--- src/rtl/dcf77_timekeeper.sv ---
// Local BCD time-of-day clock disciplined by decoded DCF77 minute frames, with holdover tracking.
// Optional calendar-date outputs are enabled by defining DCF77_DATE_EN.
module dcf77_timekeeper #(
  parameter int CLK_HZ       = 24000000,
  parameter int HOLDOVER_MIN = 10
) (
  input  logic        clk,
  input  logic        rst,
  input  logic [58:0] data_hold,
  input  logic        frame_stb,
  input  logic        error,
  output logic [5:0]  hh_bcd,
  output logic [6:0]  mm_bcd,
  output logic [6:0]  ss_bcd,
  output logic [2:0]  weekday,
  output logic        tick_1hz,
  output logic        synced,
  output logic        frame_rej
`ifdef DCF77_DATE_EN
  ,
  output logic [5:0]  dd_bcd,
  output logic [4:0]  mo_bcd,
  output logic [7:0]  yy_bcd
`endif
);

  localparam int            PW       = (CLK_HZ > 1) ? $clog2(CLK_HZ) : 1;
  localparam logic [PW-1:0] PRESC_TC = PW'(CLK_HZ - 1);
  localparam logic [7:0]    HOLD_LIM = 8'(HOLDOVER_MIN);

  function automatic logic even_par_ok(input logic [22:0] bits);
    return ~(^bits);
  endfunction

  // Increment a 00..59 BCD field; wraps 59 -> 00.
  function automatic logic [6:0] inc_bcd59(input logic [6:0] v);
    if (v == 7'h59) begin
      return 7'h00;
    end else if (v[3:0] == 4'd9) begin
      return {v[6:4] + 3'd1, 4'd0};
    end else begin
      return {v[6:4], v[3:0] + 4'd1};
    end
  endfunction

  function automatic logic [5:0] inc_bcd23(input logic [5:0] v);
    if (v == 6'h23) begin
      return 6'h00;
    end else if (v[3:0] == 4'd9) begin
      return {v[5:4] + 2'd1, 4'd0};
    end else begin
      return {v[5:4], v[3:0] + 4'd1};
    end
  endfunction

  logic [5:0]    hh_r;
  logic [6:0]    mm_r;
  logic [6:0]    ss_r;
  logic [2:0]    wd_r;
  logic          tick_r;
  logic          synced_r;
  logic          rej_r;
  logic          running_r;
  logic [PW-1:0] presc_r;
  logic [7:0]    hold_r;

  logic [3:0] min_u_s;
  logic [2:0] min_t_s;
  logic [3:0] hr_u_s;
  logic [1:0] hr_t_s;
  logic [2:0] wd_in_s;
  logic       fields_ok_s;
  logic       accept_s;
  logic       tc_s;
  logic       ss_wrap_s;
  logic       mm_wrap_s;
  logic       hh_wrap_s;
  logic [6:0] ss_nxt_s;
  logic [6:0] mm_nxt_s;
  logic [5:0] hh_nxt_s;
  logic [2:0] wd_nxt_s;
  logic       unused_s;

`ifdef DCF77_DATE_EN
  logic [5:0] dd_r;
  logic [4:0] mo_r;
  logic [7:0] yy_r;
  logic       date_ok_s;
  assign unused_s = ^data_hold[20:0];
`else
  assign unused_s = ^{data_hold[58:45], data_hold[41:36], data_hold[20:0]};
`endif

  // Frame field decode, acceptance decision and carry-chain next values.
  always_comb begin
    min_u_s     = data_hold[24:21];
    min_t_s     = data_hold[27:25];
    hr_u_s      = data_hold[32:29];
    hr_t_s      = data_hold[34:33];
    wd_in_s     = data_hold[44:42];
    fields_ok_s = even_par_ok(23'(data_hold[28:21])) &&
                  even_par_ok(23'(data_hold[35:29])) &&
                  (min_u_s <= 4'd9) && (min_t_s <= 3'd5) && (hr_u_s <= 4'd9) &&
                  ((hr_t_s < 2'd2) || ((hr_t_s == 2'd2) && (hr_u_s <= 4'd3))) &&
                  (wd_in_s != 3'd0);
`ifdef DCF77_DATE_EN
    // Day 01..31, month 01..12, P3 covers the whole date block.
    date_ok_s = even_par_ok(data_hold[58:36]) &&
                (data_hold[39:36] <= 4'd9) && (data_hold[41:36] != 6'd0) &&
                ((data_hold[41:40] != 2'd3) || (data_hold[39:36] <= 4'd1)) &&
                (data_hold[48:45] <= 4'd9) && (data_hold[49:45] != 5'd0) &&
                ((data_hold[49] == 1'b0) || (data_hold[48:45] <= 4'd2));
    accept_s  = frame_stb && !error && fields_ok_s && date_ok_s;
`else
    accept_s  = frame_stb && !error && fields_ok_s;
`endif
    tc_s      = running_r && (presc_r == PRESC_TC);
    ss_wrap_s = (ss_r == 7'h59);
    mm_wrap_s = (mm_r == 7'h59);
    hh_wrap_s = (hh_r == 6'h23);
    ss_nxt_s  = inc_bcd59(ss_r);
    mm_nxt_s  = inc_bcd59(mm_r);
    hh_nxt_s  = inc_bcd23(hh_r);
    wd_nxt_s  = (wd_r == 3'd7) ? 3'd1 : (wd_r + 3'd1);
  end

  // Frame load, prescaler, time-of-day carry chain and holdover tracking.
  always_ff @(posedge clk or negedge rst) begin
    if (!rst) begin
      hh_r      <= 6'd0;
      mm_r      <= 7'd0;
      ss_r      <= 7'd0;
      wd_r      <= 3'd0;
      tick_r    <= 1'b0;
      synced_r  <= 1'b0;
      rej_r     <= 1'b0;
      running_r <= 1'b0;
      presc_r   <= '0;
      hold_r    <= 8'd0;
    end else begin
      rej_r  <= frame_stb && !accept_s;
      tick_r <= 1'b0;
      if (accept_s) begin
        // A load on the terminal-count cycle swallows that tick entirely.
        hh_r      <= {hr_t_s, hr_u_s};
        mm_r      <= {min_t_s, min_u_s};
        ss_r      <= 7'h00;
        wd_r      <= wd_in_s;
        presc_r   <= '0;
        hold_r    <= 8'd0;
        synced_r  <= 1'b1;
        running_r <= 1'b1;
      end else if (tc_s) begin
        presc_r <= '0;
        tick_r  <= 1'b1;
        ss_r    <= ss_nxt_s;
        if (ss_wrap_s) begin
          mm_r <= mm_nxt_s;
          if (hold_r != HOLD_LIM) begin
            hold_r <= hold_r + 8'd1;
            if ((hold_r + 8'd1) == HOLD_LIM) begin
              synced_r <= 1'b0;
            end
          end
          if (mm_wrap_s) begin
            hh_r <= hh_nxt_s;
            if (hh_wrap_s) begin
              wd_r <= wd_nxt_s;
            end
          end
        end
      end else if (running_r) begin
        presc_r <= presc_r + PW'(1);
      end else begin
        presc_r <= '0;
      end
    end
  end

`ifdef DCF77_DATE_EN
  // Date registers follow accepted frames only.
  always_ff @(posedge clk or negedge rst) begin
    if (!rst) begin
      dd_r <= 6'd0;
      mo_r <= 5'd0;
      yy_r <= 8'd0;
    end else if (accept_s) begin
      dd_r <= data_hold[41:36];
      mo_r <= data_hold[49:45];
      yy_r <= data_hold[57:50];
    end
  end

  assign dd_bcd = dd_r;
  assign mo_bcd = mo_r;
  assign yy_bcd = yy_r;
`endif

  assign hh_bcd    = hh_r;
  assign mm_bcd    = mm_r;
  assign ss_bcd    = ss_r;
  assign weekday   = wd_r;
  assign tick_1hz  = tick_r;
  assign synced    = synced_r;
  assign frame_rej = rej_r;

endmodule

--- config.mk ---
export PLATFORM = ihp-sg13g2
export DESIGN_NAME = dcf77_timekeeper
export DESIGN_NICKNAME = d
export VERILOG_FILES = /design/src/rtl/dcf77_timekeeper.sv
export SDC_FILE = /design/constraint.sdc
export NUM_CORES = 1
export LEC_CHECK = 0
export BUFFER_PORTS_ARGS = -buffer_cell sg13g2_buf_2
export CORE_MARGIN = 22
export CORE_UTILIZATION = 55
export CTS_CLUSTER_DIAMETER = 120
export CTS_CLUSTER_SIZE = 6
export DETAILED_ROUTE_END_ITERATION = 12
export PLACE_DENSITY = 0.83
export SLEW_MARGIN = 20
export SYNTH_ARGS = -nofsm -noshare
export SYNTH_HDL_FRONTEND = slang
export SYNTH_SLANG_ARGS = --single-unit
--- constraint.sdc ---
create_clock -name clk -period 1.6 [get_ports clk]
set_input_delay 0.24 -clock clk [delete_from_list [all_inputs] [get_ports clk]]
set_output_delay 0.24 -clock clk [all_outputs]
set_load 0.05 [all_outputs]
--- ihp-sg13g2_excerpts/config.mk ---
# Excerpt of ihp-sg13g2/config.mk
# The design's config.mk overrides what is set with ?=.
export DONT_USE_CELLS += \
sg13g2_lgcp_1 \
sg13g2_sighold \
sg13g2_slgcp_1 \
sg13g2_dfrbp_2
export MIN_ROUTING_LAYER    ?= Metal2
export MAX_ROUTING_LAYER    ?= Metal5
--- ihp-sg13g2_excerpts/tech.lef ---
# Excerpt of ihp-sg13g2/lef/sg13g2_tech.lef
LAYER Metal2
  TYPE ROUTING ;
  DIRECTION VERTICAL ;
  PITCH 0.48 ;
  WIDTH 0.20 ;
END Metal2
LAYER Metal3
  TYPE ROUTING ;
  DIRECTION HORIZONTAL ;
  PITCH 0.42 ;
  WIDTH 0.20 ;
END Metal3
LAYER Metal4
  TYPE ROUTING ;
  DIRECTION VERTICAL ;
  PITCH 0.48 ;
  WIDTH 0.20 ;
END Metal4
LAYER Metal5
  TYPE ROUTING ;
  DIRECTION HORIZONTAL ;
  PITCH 0.42 ;
  WIDTH 0.20 ;
END Metal5
# Excerpt of ihp-sg13g2/lef/sg13g2_stdcell.lef
SITE CoreSite
  CLASS CORE ;
  SIZE 0.48 BY 3.78 ;
END CoreSite
--- ihp-sg13g2_excerpts/setRC.tcl ---
# Excerpt of ihp-sg13g2/setRC.tcl
# Resistance in kohm and capacitance in pF, per um of wire. Final timing uses extracted values instead.
set_layer_rc -layer Metal2 -resistance 2.53519E-03 -capacitance 1.69121E-04
set_layer_rc -layer Metal3 -resistance 1.54329E-03 -capacitance 1.82832E-04
set_layer_rc -layer Metal4 -resistance 6.31424E-04 -capacitance 1.66454E-04
set_layer_rc -layer Metal5 -resistance 6.84051E-04 -capacitance 8.57431E-05
set_wire_rc -signal -resistance 2.07259E-03 -capacitance 1.73072E-04
set_wire_rc -clock -resistance 2.48603E-03 -capacitance 1.44812E-04
--- ihp-sg13g2_excerpts/cells.lib ---
/* Excerpt of the cell library that the flow read, with its values unchanged. It holds, for a
   selection of cell families, the type with the most instances after synthesis of run 1. Some cells
   of the worst setup path after synthesis of run 1 are included. Some of that path's arcs have
   their delay table, with only the index points near the path's slews and loads. Of an arc's
   conditions, only those that set its delay on the path are kept. Other cells, attributes and
   tables are omitted. */
/* ihp-sg13g2/lib/sg13g2_stdcell_typ_1p20V_25C.lib */
library (sg13g2_stdcell_typ_1p20V_25C) {
  delay_model : table_lookup;
  capacitive_load_unit (1,pf);
  leakage_power_unit : "1pW";
  time_unit : "1ns";
  voltage_unit : "1V";
  input_threshold_pct_fall : 50;
  input_threshold_pct_rise : 50;
  nom_temperature : 25;
  nom_voltage : 1.2;
  output_threshold_pct_fall : 50;
  output_threshold_pct_rise : 50;
  slew_lower_threshold_pct_fall : 20;
  slew_lower_threshold_pct_rise : 20;
  slew_upper_threshold_pct_fall : 80;
  slew_upper_threshold_pct_rise : 80;
  operating_conditions (sg13g2_stdcell_typ_1p20V_25C) {
    process : 1;
    temperature : 25;
    voltage : 1.2;
  }
  lu_table_template (TIMING_DELAY_7x7ds1) {
    variable_1 : input_net_transition;
    variable_2 : total_output_net_capacitance;
  }
  cell (sg13g2_and4_1) {
    area : 14.5152;
    pin (X) {
      direction : "output";
      function : "(A*B*C*D)";
      timing () {
        related_pin : "C";
        timing_sense : positive_unate;
        timing_type : combinational;
        cell_rise (TIMING_DELAY_7x7ds1) {
          index_1 ("0.0186, 0.0966, 0.174");
          index_2 ("0.001, 0.0234, 0.039");
          values ( \
            "0.135677, 0.218892, 0.264012", \
            "0.163985, 0.247489, 0.292928", \
            "0.185561, 0.270213, 0.315775" \
          );
        }
      }
    }
    pin (A) {
      direction : "input";
      capacitance : 0.00236977;
      rise_capacitance : 0.0023564;
      fall_capacitance : 0.00238314;
    }
    pin (B) {
      direction : "input";
      capacitance : 0.00249579;
      rise_capacitance : 0.00253026;
      fall_capacitance : 0.00246131;
    }
    pin (C) {
      direction : "input";
      capacitance : 0.00249119;
      rise_capacitance : 0.00253497;
      fall_capacitance : 0.00244741;
    }
    pin (D) {
      direction : "input";
      capacitance : 0.00249915;
      rise_capacitance : 0.00255237;
      fall_capacitance : 0.00244592;
    }
  }
  cell (sg13g2_buf_2) {
    area : 9.072;
    pin (X) {
      direction : "output";
      function : "A";
      timing () {
        related_pin : "A";
        timing_sense : positive_unate;
        timing_type : combinational;
        cell_rise (TIMING_DELAY_7x7ds1) {
          index_1 ("0.0186, 0.0966, 0.174");
          index_2 ("0.001, 0.0468");
          values ( \
            "0.0560683, 0.126202", \
            "0.0935084, 0.164723", \
            "0.117733, 0.190429" \
          );
        }
      }
    }
    pin (A) {
      direction : "input";
      capacitance : 0.00261926;
      rise_capacitance : 0.002663;
      fall_capacitance : 0.00257552;
    }
  }
  cell (sg13g2_dfrbpq_1) {
    area : 48.9888;
    cell_leakage_power : 510.516;
    pin (Q) {
      direction : "output";
      function : "IQ";
      timing () {
        related_pin : "CLK";
        timing_sense : non_unate;
        timing_type : rising_edge;
        cell_rise (TIMING_DELAY_7x7ds1) {
          index_1 ("0.0186, 0.0966");
          index_2 ("0.0648, 0.108, 0.18");
          values ( \
            "0.336742, 0.456284, 0.655461", \
            "0.374646, 0.494267, 0.693571" \
          );
        }
      }
    }
    pin (CLK) {
      direction : "input";
      capacitance : 0.00276968;
      rise_capacitance : 0.00296935;
      fall_capacitance : 0.00253673;
    }
    pin (D) {
      direction : "input";
      capacitance : 0.00141962;
      rise_capacitance : 0.00140953;
      fall_capacitance : 0.00142972;
    }
    pin (RESET_B) {
      direction : "input";
      capacitance : 0.00508666;
      rise_capacitance : 0.00509659;
      fall_capacitance : 0.00507838;
    }
    ff (IQ,IQN) {
      clear : "RESET_B'";
      clocked_on : "CLK";
      next_state : "D";
    }
  }
  cell (sg13g2_inv_1) {
    area : 5.4432;
    cell_leakage_power : 63.0032;
    pin (Y) {
      direction : "output";
      function : "!(A)";
    }
    pin (A) {
      direction : "input";
      capacitance : 0.00286745;
      rise_capacitance : 0.0029192;
      fall_capacitance : 0.00281571;
    }
  }
  cell (sg13g2_nand2_1) {
    area : 7.2576;
    cell_leakage_power : 81.2456;
    pin (Y) {
      direction : "output";
      function : "!(A*B)";
    }
    pin (A) {
      direction : "input";
      capacitance : 0.00288593;
      rise_capacitance : 0.00292764;
      fall_capacitance : 0.00284422;
    }
    pin (B) {
      direction : "input";
      capacitance : 0.00297812;
      rise_capacitance : 0.00309603;
      fall_capacitance : 0.0028602;
    }
  }
  cell (sg13g2_nor2_1) {
    area : 7.2576;
    cell_leakage_power : 82.9235;
    pin (Y) {
      direction : "output";
      function : "!(A+B)";
    }
    pin (A) {
      direction : "input";
      capacitance : 0.00304068;
      rise_capacitance : 0.00301218;
      fall_capacitance : 0.00306918;
    }
    pin (B) {
      direction : "input";
      capacitance : 0.00291906;
      rise_capacitance : 0.00299277;
      fall_capacitance : 0.00284534;
    }
  }
  cell (sg13g2_nor2b_1) {
    area : 9.072;
    pin (Y) {
      direction : "output";
      function : "!(A+!B_N)";
      timing () {
        related_pin : "B_N";
        timing_sense : positive_unate;
        timing_type : combinational;
        cell_rise (TIMING_DELAY_7x7ds1) {
          index_1 ("0.0966, 0.174, 0.3294");
          index_2 ("0.001, 0.0234, 0.039");
          values ( \
            "0.105429, 0.236985, 0.327056", \
            "0.126989, 0.258726, 0.348764", \
            "0.15766, 0.290193, 0.380441" \
          );
        }
      }
    }
    pin (A) {
      direction : "input";
      capacitance : 0.00292348;
      rise_capacitance : 0.00299738;
      fall_capacitance : 0.00284958;
    }
    pin (B_N) {
      direction : "input";
      capacitance : 0.00226593;
      rise_capacitance : 0.00229613;
      fall_capacitance : 0.00223574;
    }
  }
  cell (sg13g2_xnor2_1) {
    area : 14.5152;
    cell_leakage_power : 194.767;
    pin (Y) {
      direction : "output";
      function : "!(A^B)";
      timing () {
        related_pin : "B";
        timing_sense : positive_unate;
        timing_type : combinational;
        when : "A";
        cell_fall (TIMING_DELAY_7x7ds1) {
          index_1 ("0.0186, 0.0966, 0.174");
          index_2 ("0.001, 0.0234");
          values ( \
            "0.0719399, 0.16319", \
            "0.103958, 0.197621", \
            "0.124748, 0.219568" \
          );
        }
      }
    }
    pin (A) {
      direction : "input";
      capacitance : 0.00562179;
      rise_capacitance : 0.00565498;
      fall_capacitance : 0.0055886;
    }
    pin (B) {
      direction : "input";
      capacitance : 0.00508831;
      rise_capacitance : 0.00510961;
      fall_capacitance : 0.00506701;
    }
  }
}
The excerpt's cells in the synthesized netlist of run 1
- instances and area (library cell ; count ; total area (um^2)):
    dfrbpq_1 ; 60 ; 2939.3
    nor2_1 ; 37 ; 268.5
    xnor2_1 ; 30 ; 435.5
    nand2_1 ; 27 ; 196.0
    inv_1 ; 17 ; 92.5
    and4_1 ; 8 ; 116.1
    nor2b_1 ; 8 ; 72.6
    buf_2 ; 5 ; 45.4
    other types (23) ; 167 ; 1901.4
    all cells ; 359 ; 6067.3

Cell delays on the worst setup path before layout of run 1
Ideal clock, no wire load.
- path type: register -> register
- launch clock arrival: 0.0000 ns
- arcs (library cell ; arc ; transitions ; input slew (ns) ; load (pF) ; arc delay (ns)):
    dfrbpq_1 ; CLK -> Q ; rise -> rise ; 0.0000 ; 0.0669 ; 0.3335
    nor2b_1 ; B_N -> Y ; rise -> rise ; 0.2775 ; 0.0051 ; 0.1718
    and4_1 ; C -> X ; rise -> rise ; 0.0920 ; 0.0027 ; 0.1685
    buf_2 ; A -> X ; rise -> rise ; 0.0433 ; 0.0137 ; 0.0874
    and4_1 ; B -> X ; rise -> rise ; 0.0405 ; 0.0027 ; 0.1420
    buf_2 ; A -> X ; rise -> rise ; 0.0445 ; 0.0213 ; 0.0998
    nand4_1 ; D -> Y ; rise -> fall ; 0.0552 ; 0.0051 ; 0.1277
    xnor2_1 ; B -> Y ; fall -> fall ; 0.1346 ; 0.0027 ; 0.1215
    mux2_1 ; A0 -> X ; fall -> fall ; 0.0605 ; 0.0014 ; 0.1156
- data arrival time: 1.3677 ns
- required time: 1.4781 ns
- setup slack: 0.1103 ns

==> out/qor.csv, run 1 <==
stage,metric,value,unit
timing,maxSlewHeadroom,0.875,
cts,cts_hold_buffers,0,
cts,clock-root-buffer,buf_4,
cells_and_area,synthToLayoutAreaGrowth,17.8,%
yosys,yosys.area.top_type,dfrbpq_1,
place,dp_hpwl,8470,µm
cells_and_area,fin_area,7150,µm²
cts,clock-sinks,60,
yosys,netlist.area_leader.share,0.484,
route,wirelength,11000,µm
place,port-buffer-count,47,
die,die_h,149,µm
cts,cts_buffers,17,
die,fp.dieW,149,µm
yosys,synthTopCellsByArea,"dfrbpq_1, xnor2_1, xor2_1",
timing,setup_viol,0,
critical_path,cp-startpoint,presc_r[1],
route,wire_per_inst,24.0,µm
global_routing,grt_antenna_before_repair,0,
critical_path,worst-r2r-cell-count,8,
power_and_ir_drop,p_leak,263,nW
die,nWellTaps,0,
critical_path,crit_type,reg2reg,
yosys,seq_area_frac_synth,0.484,
critical_path,r2r_end,hh_bcd[3],
die,io-pin-count,89,
cells_and_area,multiInputGateArea,2900,µm²
die,die_area,22200,µm²
critical_path,end_kind,flop,
yosys,syn_nets,422,
cells_and_area,seqCellArea,2940,µm²
timing,setup-tns-final,0,ns
yosys,yosysWarnings,1,
global_routing,first_global_vias,2834,
cells_and_area,final_nets,522,
timing,max_freq,667,MHz
critical_path,crit_path_end,hh_bcd[3],
critical_path,cp-start-kind,flop,
cts,tritoncts,done,
critical_path,crit_path_max_fanout,7,
die,start_util,0.568,
job,drv_cap,0,
route,drt_drc_violations_left,0,
yosys,synth_cell_types,31,
timing,worstMarginPinSlew,0.313,ns
power_and_ir_drop,ir_drop,7.39,mV
die,fp-row-count,27,
cells_and_area,drive_gt1_frac,0.171,
cts,clk_path_buf_depth,2,
place,gp_congestion,0.515,
timing,maxSlewViolCount,0,
cts,clkLatencyLatePin,0.33,ns
timing,fin_skew,0.00545,ns
timing,drv_fanout,1,
timing,final_hold_viol_count,0,
cts,clkTransAtPathRegs,0.03,ns
cells_and_area,diodes,0,
cells_and_area,fillCellCount,510,
critical_path,worst-r2r-setup-slack,0.10,ns
critical_path,required,1.81,ns
timing,worst_slack,0.102,ns
critical_path,arrival,1.71,ns
yosys,ys_ff_latch,60,
critical_path,r2r_start,presc_r[1],
route,vias_per_cell,6.20,
timing,fin_crit_sh,0.936,
run_status,status,finished with violations,
global_routing,grt.total_usage,0.0717,
route,ant_nets,0,
yosys,synth_ff_type,dfrbpq_1,
yosys,synth.avg_cell_area,16.9,µm²
timing,rsz0062_at_grt,no,
route,first_iter_violations,175,
global_routing,grt_pass1_wl,17600,µm
global_routing,grt_max_degree,17,
yosys,syn_area,6070,µm²
run_status,failed_checks,fanout limit,
route,dr.pass1.iters,4,
power_and_ir_drop,power_density,757,nW/µm²
place,dpl-instance-area,6690,µm²
timing,finalCriticalPeriod,1.50,ns
die,coreArea,10700,µm²
cts,htreeDepth,4,
min_path,hold_path.class,in2reg,
place,place_worst_setup_slack,0.0306,ns
route,dr_total_vias,2856,
yosys,syn_inst,359,
global_routing,grt_remaining_overflow,0,
-- power by group --
group | switching (mW) | internal (mW) | total [mW]
Sequential | 0.285 | 2.54 | 2.82
Clock | 0.427 | 0.760 | 1.19
Combinational | 0.883 | 0.522 | 1.40
-- through the flow --
stage               instances  utilization  power [mW]  hold slack (ns)
floorplan                 359            -        3.75            0.283
global placement          436        0.627        4.17            0.295
detailed placement        436        0.627        4.23            0.302
CTS                       457        0.665        5.43           0.0702
global route              461        0.669        5.62           0.0615
finish                    461        0.669        5.41           0.0795
-- synthesized netlist by cell type, types with 2 or more instances --
library cell and instances:
and3_1 8, nor2_2 5, nor2_1 37, nand3_1 15
or2_1 5, buf_2 5, a21oi_1 13, buf_1 8
nor2b_1 8, xnor2_1 30, mux2_1 10, a22oi_1 2
a221oi_1 2, nand2_1 27, nor3_1 10, inv_1 17
nand2b_1 8, o21ai_1 13, or3_1 3, and4_1 8
nand3b_1 4, xor2_1 23, nand4_1 18, nor4_1 6
dfrbpq_1 60, a21o_1 4, buf_8 2, and2_1 5
-- per-layer routing --
layer	share of wire	wire, µm	track usage	up-vias
Metal2	0.55	6090	0.194	1295
Metal4	0.037	411	0.00169	0
Metal3	0.41	4540	0.103	79
Metal5	0	0	0	-
Metal1	-	-	-	1482
-- layout by cell type (no fill, tap or decap), drive strengths merged, types with 13 or more instances in the layout --
master / n
buf: 113
xnor2: 30
nor2: 42
a21oi: 14
inv: 21
o21ai: 13
dfrbpq: 60
xor2: 23
nand3: 15
nand4: 18
nand2: 27
-- timing repair --
action,in CTS,in global routing
setup endpoints to repair,0,14
setup buffers,0,4
resized for setup,0,2
-- cells by family after synthesis --
logic type,share of synthesized area
DFF,0.484
buffers and inverters,0.0401
and+or+nand+nor,0.261
muxes,0.0299
AOI/OAI and AO/OA,0.0580
xor gates and xnor gates,0.127
-- worst min path at each step --
stage / slack, ns / cells after the start / startpoint / to
after CTS: 0.07 / 3 / data_hold[42] / weekday[0]
after global placement: 0.29 / 1 / presc_r[0] / presc_r[0]
final: 0.08 / 3 / data_hold[42] / weekday[0]
after floorplan: 0.28 / 1 / presc_r[0] / presc_r[0]
after global routing: 0.06 / 3 / data_hold[29] / hh_bcd[0]
after detailed placement: 0.30 / 1 / presc_r[0] / presc_r[0]
-- area by class of cell --
type,count,area share
clock buffers,17,0.0548
clock inverters,4,0.00305
inverters,17,0.0129
multi-input cells,267,0.405
flip-flops and latches,60,0.411
repair buffers,96,0.113
-- critical path, stage by stage, from the launching register on --
cell and delay, ns:
dfrbpq_1 0.22, nand4_1 0.12, buf_2 0.11, nor2_2 0.07, buf_1 0.14, and4_1 0.23
and2_1 0.22, a221oi_1 0.16, a21oi_1 0.09
-- state kept, by name, summed over array words and instances (netlist names), 3 cells and up --
register / cells
presc_r: 25
weekday: 3
ss_bcd: 7
mm_bcd: 7
hold_r: 8
hh_bcd: 6
Note: power is estimated with default switching activity, not from simulation.
==> run 2, diff against run 1 <==
Settings changed: CORE_MARGIN 22 to 24.
==> out/qor.csv, run 2 (synthesis results as in run 1) <==
stage,metric,value,unit
critical_path,required,1.81,ns
power_and_ir_drop,p_leak,266,nW
timing,fin_crit_sh,0.909,
global_routing,grt_remaining_overflow,0,
cts,clkLatencyLatePin,0.33,ns
place,dp_hpwl,8480,µm
min_path,min_path_cells,3,
timing,maxSlewHeadroom,0.877,
critical_path,crit_type,reg2reg,
cells_and_area,final_nets,516,
cells_and_area,drive_gt1_frac,0.176,
cts,cts_hold_buffers,0,
global_routing,grt_max_degree,17,
die,start_util,0.568,
global_routing,grt_pass1_wl,17800,µm
route,ant_nets,0,
timing,maxSlewViolCount,0,
cts,clock-root-buffer,buf_4,
die,die_h,153,µm
run_status,failed_checks,fanout limit,
place,port-buffer-count,47,
die,fp.dieW,153,µm
power_and_ir_drop,power_density,757,nW/µm²
timing,max_freq,688,MHz
cts,clkTransAtPathRegs,0.03,ns
cells_and_area,synthToLayoutAreaGrowth,16.8,%
run_status,status,finished with violations,
die,io-pin-count,89,
cells_and_area,fillCellCount,511,
timing,finalCriticalPeriod,1.45,ns
cts,cts_buffers,17,
critical_path,cp-start-kind,flop,
timing,worstMarginPinSlew,0.307,ns
route,dr_total_vias,2818,
cells_and_area,mostFrequentLayoutCells,"dfrbpq_1, buf_2, nor2_1, buf_1, xnor2_1",
cts,tritoncts,done,
place,place_worst_setup_slack,0.0574,ns
critical_path,crit_path_end,hold_r[5],
global_routing,first_global_vias,2880,
job,drv_cap,0,
die,fp-row-count,27,
die,nWellTaps,0,
power_and_ir_drop,ir_drop,7.56,mV
cells_and_area,seqCellArea,2940,µm²
route,wirelength,10900,µm
cts,htreeDepth,4,
cts,clk_path_buf_depth,2,
cells_and_area,multiInputGateArea,2890,µm²
die,die_area,23400,µm²
global_routing,grt_antenna_before_repair,0,
die,coreArea,10700,µm²
min_path,hold_path.class,in2reg,
critical_path,cp-startpoint,presc_r[12],
cells_and_area,top_register,presc_r,
cells_and_area,layout_commonest_cell,dfrbpq_1,
cts,clock-sinks,60,
route,drt_drc_violations_left,0,
timing,setup-tns-final,0,ns
global_routing,grt.total_usage,0.0661,
critical_path,worst-r2r-setup-slack,0.15,ns
timing,fin_skew,0.00406,ns
route,vias_per_cell,6.19,
route,first_iter_violations,160,
timing,drv_fanout,1,
critical_path,arrival,1.66,ns
power_and_ir_drop,finalPower,5.36,mW
critical_path,r2r_start,presc_r[12],
route,wire_per_inst,23.9,µm
timing,setup_viol,0,
critical_path,end_kind,flop,
cells_and_area,largest_reg_flops,25,
cells_and_area,diodes,0,
route,dr.pass1.iters,4,
timing,worst_slack,0.146,ns
critical_path,r2r_end,hold_r[5],
timing,final_hold_viol_count,0,
critical_path,worst-r2r-cell-count,8,
critical_path,crit_path_max_fanout,8,
cells_and_area,largest_registers,"presc_r x25, hold_r x8",
place,gp_congestion,0.501,
timing,rsz0062_at_grt,no,
==> run 2: cell types whose count changed in the layout (fill, tap and decap cells not counted) <==
cell     change
and4_1       -1
buf_2        +1
nor4_1       +1
nand2_1      -1
nand2_2      +1
buf_8        -1
buf_1        -6
and4_2       +1
nor4_2       -1
==> run 2: metal layers <==
| metal | vias up | GRT usage | routed length (µm) | part of all wire |
|---|---|---|---|---|
| Metal1 | 1461 | - | - | - |
| Metal2 | 1265 | 0.176 | 5880 | 0.54 |
| Metal3 | 92 | 0.0974 | 4600 | 0.42 |
| Metal4 | 0 | 0 | 411 | 0.038 |
| Metal5 | - | 0 | 0 | 0 |
==> run 2: through the flow <==
step	std cells	util	hold WS, ns	instance area [µm²]
after global placement	433	0.624	0.297	6660
after detailed placement	433	0.624	0.304	6660
after CTS	454	0.662	0.0628	7070
after global routing	455	0.663	0.0481	7090
after floorplan	359	-	0.283	6070
final	455	0.663	0.0773	7090
==> run 2: final cells by class <==
cell class	count	area share
Timing Repair Buffer	90	0.106
Multi-Input combinational cell	267	0.408
Inverter	17	0.0131
Clock inverter	4	0.00307
Clock buffer	17	0.0553
Sequential cell	60	0.415
==> run 2: where the power goes <==
part / internal [mW] / switching [mW] / total, mW
logic: 0.502 / 0.863 / 1.37
registers: 2.54 / 0.277 / 2.82
clock network: 0.759 / 0.424 / 1.18
==> run 2: how the worst min path moves through the flow <==
stage,startpoint,to
after floorplan,presc_r[0],presc_r[0]
after global placement,presc_r[0],presc_r[0]
after detailed placement,synced,synced
after CTS,data_hold[42],weekday[0]
after global routing,data_hold[42],weekday[0]
final,data_hold[42],weekday[0]
==> run 2: critical path, cell delays in order, from the launching register on <==
cell      delay [ns]
dfrbpq_1        0.22
nand2_2         0.09
nor4_2          0.18
and4_2          0.26
buf_2           0.15
buf_1           0.12
nand4_1         0.12
xor2_1          0.14
nor2_2          0.05
==> run 2: what timing repair did <==
item | 4_1_cts | 5_1_grt
resized for setup | 0 | 2
setup buffers | 0 | 1
endpoints found under the setup margin | 0 | 11
hold endpoints to repair | 0 | 0
==> run 3, diff against run 2 <==
Settings changed: CELL_PAD_IN_SITES_DETAIL_PLACEMENT set to 0, CELL_PAD_IN_SITES_GLOBAL_PLACEMENT set to 2, CORE_UTILIZATION 55 to 35, PLACE_DENSITY 0.83 to not set, PLACE_DENSITY_LB_ADDON set to 0.1.
==> out/qor.csv, run 3 (synthesis results as in run 1) <==
stage,metric,value,unit
run_status,status,finished with violations,
run_status,failed_checks,fanout limit,
global_routing,grt.total_usage,0.0532,
die,nWellTaps,0,
die,die_area,32300,µm²
die,fp-row-count,34,
cells_and_area,top_register,presc_r,
die,start_util,0.359,
place,gp_congestion,0.503,
power_and_ir_drop,ir_drop,10.2,mV
global_routing,grt_remaining_overflow,0,
global_routing,metal4_usage,0,
timing,maxSlewViolCount,0,
global_routing,grt_max_degree,17,
critical_path,worst-r2r-setup-slack,0.13,ns
cells_and_area,fillCellCount,1084,
critical_path,path_cells,nand4_1 -> nor2_2 -> and4_2 -> buf_2 -> buf_1 -> nand4_1 -> xor2_1 -> nor2_2,
cts,clk_path_buf_depth,2,
global_routing,first_global_vias,2986,
cts,cts_buffers,17,
timing,fin_crit_sh,0.919,
cts,clock-root-buffer,buf_4,
critical_path,end_kind,flop,
timing,worst_slack,0.129,ns
cts,tritoncts,done,
critical_path,crit_path_max_fanout,8,
cells_and_area,synthToLayoutAreaGrowth,18.6,%
critical_path,path_buf_inv,2,
timing,rsz0062_at_grt,yes,
critical_path,crit_family,simple AND/OR/NAND/NOR gates,
cells_and_area,largest_registers,"presc_r x25, hold_r x8",
route,vias_per_cell,5.83,
global_routing,use_metal3,0.0940,
cells_and_area,drive_gt1_frac,0.189,
cts,clock-sinks,60,
critical_path,arrival,1.68,ns
power_and_ir_drop,finalPower,5.40,mW
min_path,holdPathEnd,mm_bcd[0],
route,ant_nets,0,
cells_and_area,seqCellArea,2940,µm²
cells_and_area,largest_reg_flops,25,
cts,clkTransAtPathRegs,0.03,ns
place,place_worst_setup_slack,0.0566,ns
critical_path,slowest_stage,and4_2,
place,dp_hpwl,9140,µm
cells_and_area,layout_commonest_cell,dfrbpq_1,
timing,worstMarginPinSlew,0.365,ns
route,dr_total_vias,2684,
timing,final_hold_viol_count,0,
timing,fin_skew,0.00541,ns
timing,finalCriticalPeriod,1.47,ns
critical_path,r2r_start,presc_r[6],
route,first_iter_violations,144,
critical_path,crit_type,reg2reg,
global_routing,grt_antenna_before_repair,0,
route,wirelength,11800,µm
critical_path,max_stage_delay,0.24,ns
route,dr.pass1.iters,4,
die,die_h,180,µm
die,fp.dieW,180,µm
critical_path,required,1.81,ns
cts,cts_hold_buffers,0,
min_path,hold_path.class,in2reg,
cts,htreeDepth,4,
critical_path,worst-r2r-cell-count,8,
route,wire_per_inst,25.7,µm
global_routing,metal2_usage,0.122,
min_path,worstHoldStart,data_hold[21],
power_and_ir_drop,p_leak,635,nW
cells_and_area,diodes,0,
min_path,min_path_cells,3,
cells_and_area,mostFrequentLayoutCells,"dfrbpq_1, buf_2, nor2_1, buf_1, xnor2_1",
critical_path,r2r_end,hold_r[5],
timing,setup_viol,0,
cts,clkLatencyLatePin,0.33,ns
critical_path,cp-start-kind,flop,
timing,maxSlewHeadroom,0.854,
global_routing,grt_busiest_layer,Metal2,
power_and_ir_drop,power_density,750,nW/µm²
job,drv_cap,0,
cells_and_area,final_nets,521,
die,coreArea,16900,µm²
timing,max_freq,680,MHz
route,drt_drc_violations_left,0,
cells_and_area,multiInputGateArea,2900,µm²
die,io-pin-count,89,
place,port-buffer-count,47,
global_routing,grt_pass1_wl,19000,µm
timing,drv_fanout,1,
-- run 3: cell types whose count changed in the layout (fill, tap and decap cells not counted) --
cell and change:
buf_4 +2, and2_1 -1, nor4_1 -1, buf_8 +3
nor4_2 +1, and2_2 +1
-- run 3: worst max-delay path by stage --
stage               cells past startpoint    endpoint           from
detailed placement                      9  presc_r[7]  data_hold[26]
CTS                                     8   hold_r[5]    presc_r[12]
floorplan                               8  weekday[2]      ss_bcd[0]
global placement                        9  presc_r[7]  data_hold[26]
finish                                  8   hold_r[5]     presc_r[6]
global route                            8   hold_r[5]    presc_r[17]
-- run 3: power breakdown --
part           total (mW)  switching (mW)  internal [mW]
Clock                1.20           0.438          0.759
Sequential           2.80           0.267           2.54
Combinational        1.39           0.879          0.515
Total                5.40            1.58           3.81
-- run 3: final cells by class --
type	instances	share of cell area
timing repair buffer	95	0.118
inverter	17	0.0129
clock buffer	17	0.0544
clock inverter	4	0.00302
multi-input combinational	267	0.403
sequential	60	0.408
-- run 3: repair_timing --
item,in CTS,in global routing
setup buffers,0,1
endpoints found under the setup margin,0,18
resized for setup,0,4
endpoints found under the hold margin,0,0
-- run 3: worst register-to-register path: cells and delay by family, from the launching register on --
kind                   cells  stage delay [ns]
AND/OR/NAND/NOR            5             0.73
buffers and inverters      2             0.29
flip-flops                 1             0.20
XOR/XNOR                   1             0.13
-- run 3: through the flow --
stage | hold slack [ns] | cells | util | area (µm²) | setup TNS [ns]
global placement | 0.298 | 438 | 0.399 | 6750 | 0
floorplan | 0.283 | 359 | - | 6070 | 0
detailed placement | 0.304 | 438 | 0.399 | 6750 | 0
global route | 0.0666 | 460 | 0.426 | 7200 | -0.00550
CTS | 0.0685 | 459 | 0.424 | 7170 | 0
finish | 0.0844 | 460 | 0.426 | 7200 | 0
-- run 3: routing by layer --
layer   vias to the layer above  routed length, µm
Metal2                     1185               5880
Metal4                        0                129
Metal1                     1474                  -
Metal5                        -                  0
Metal3                       25               5830
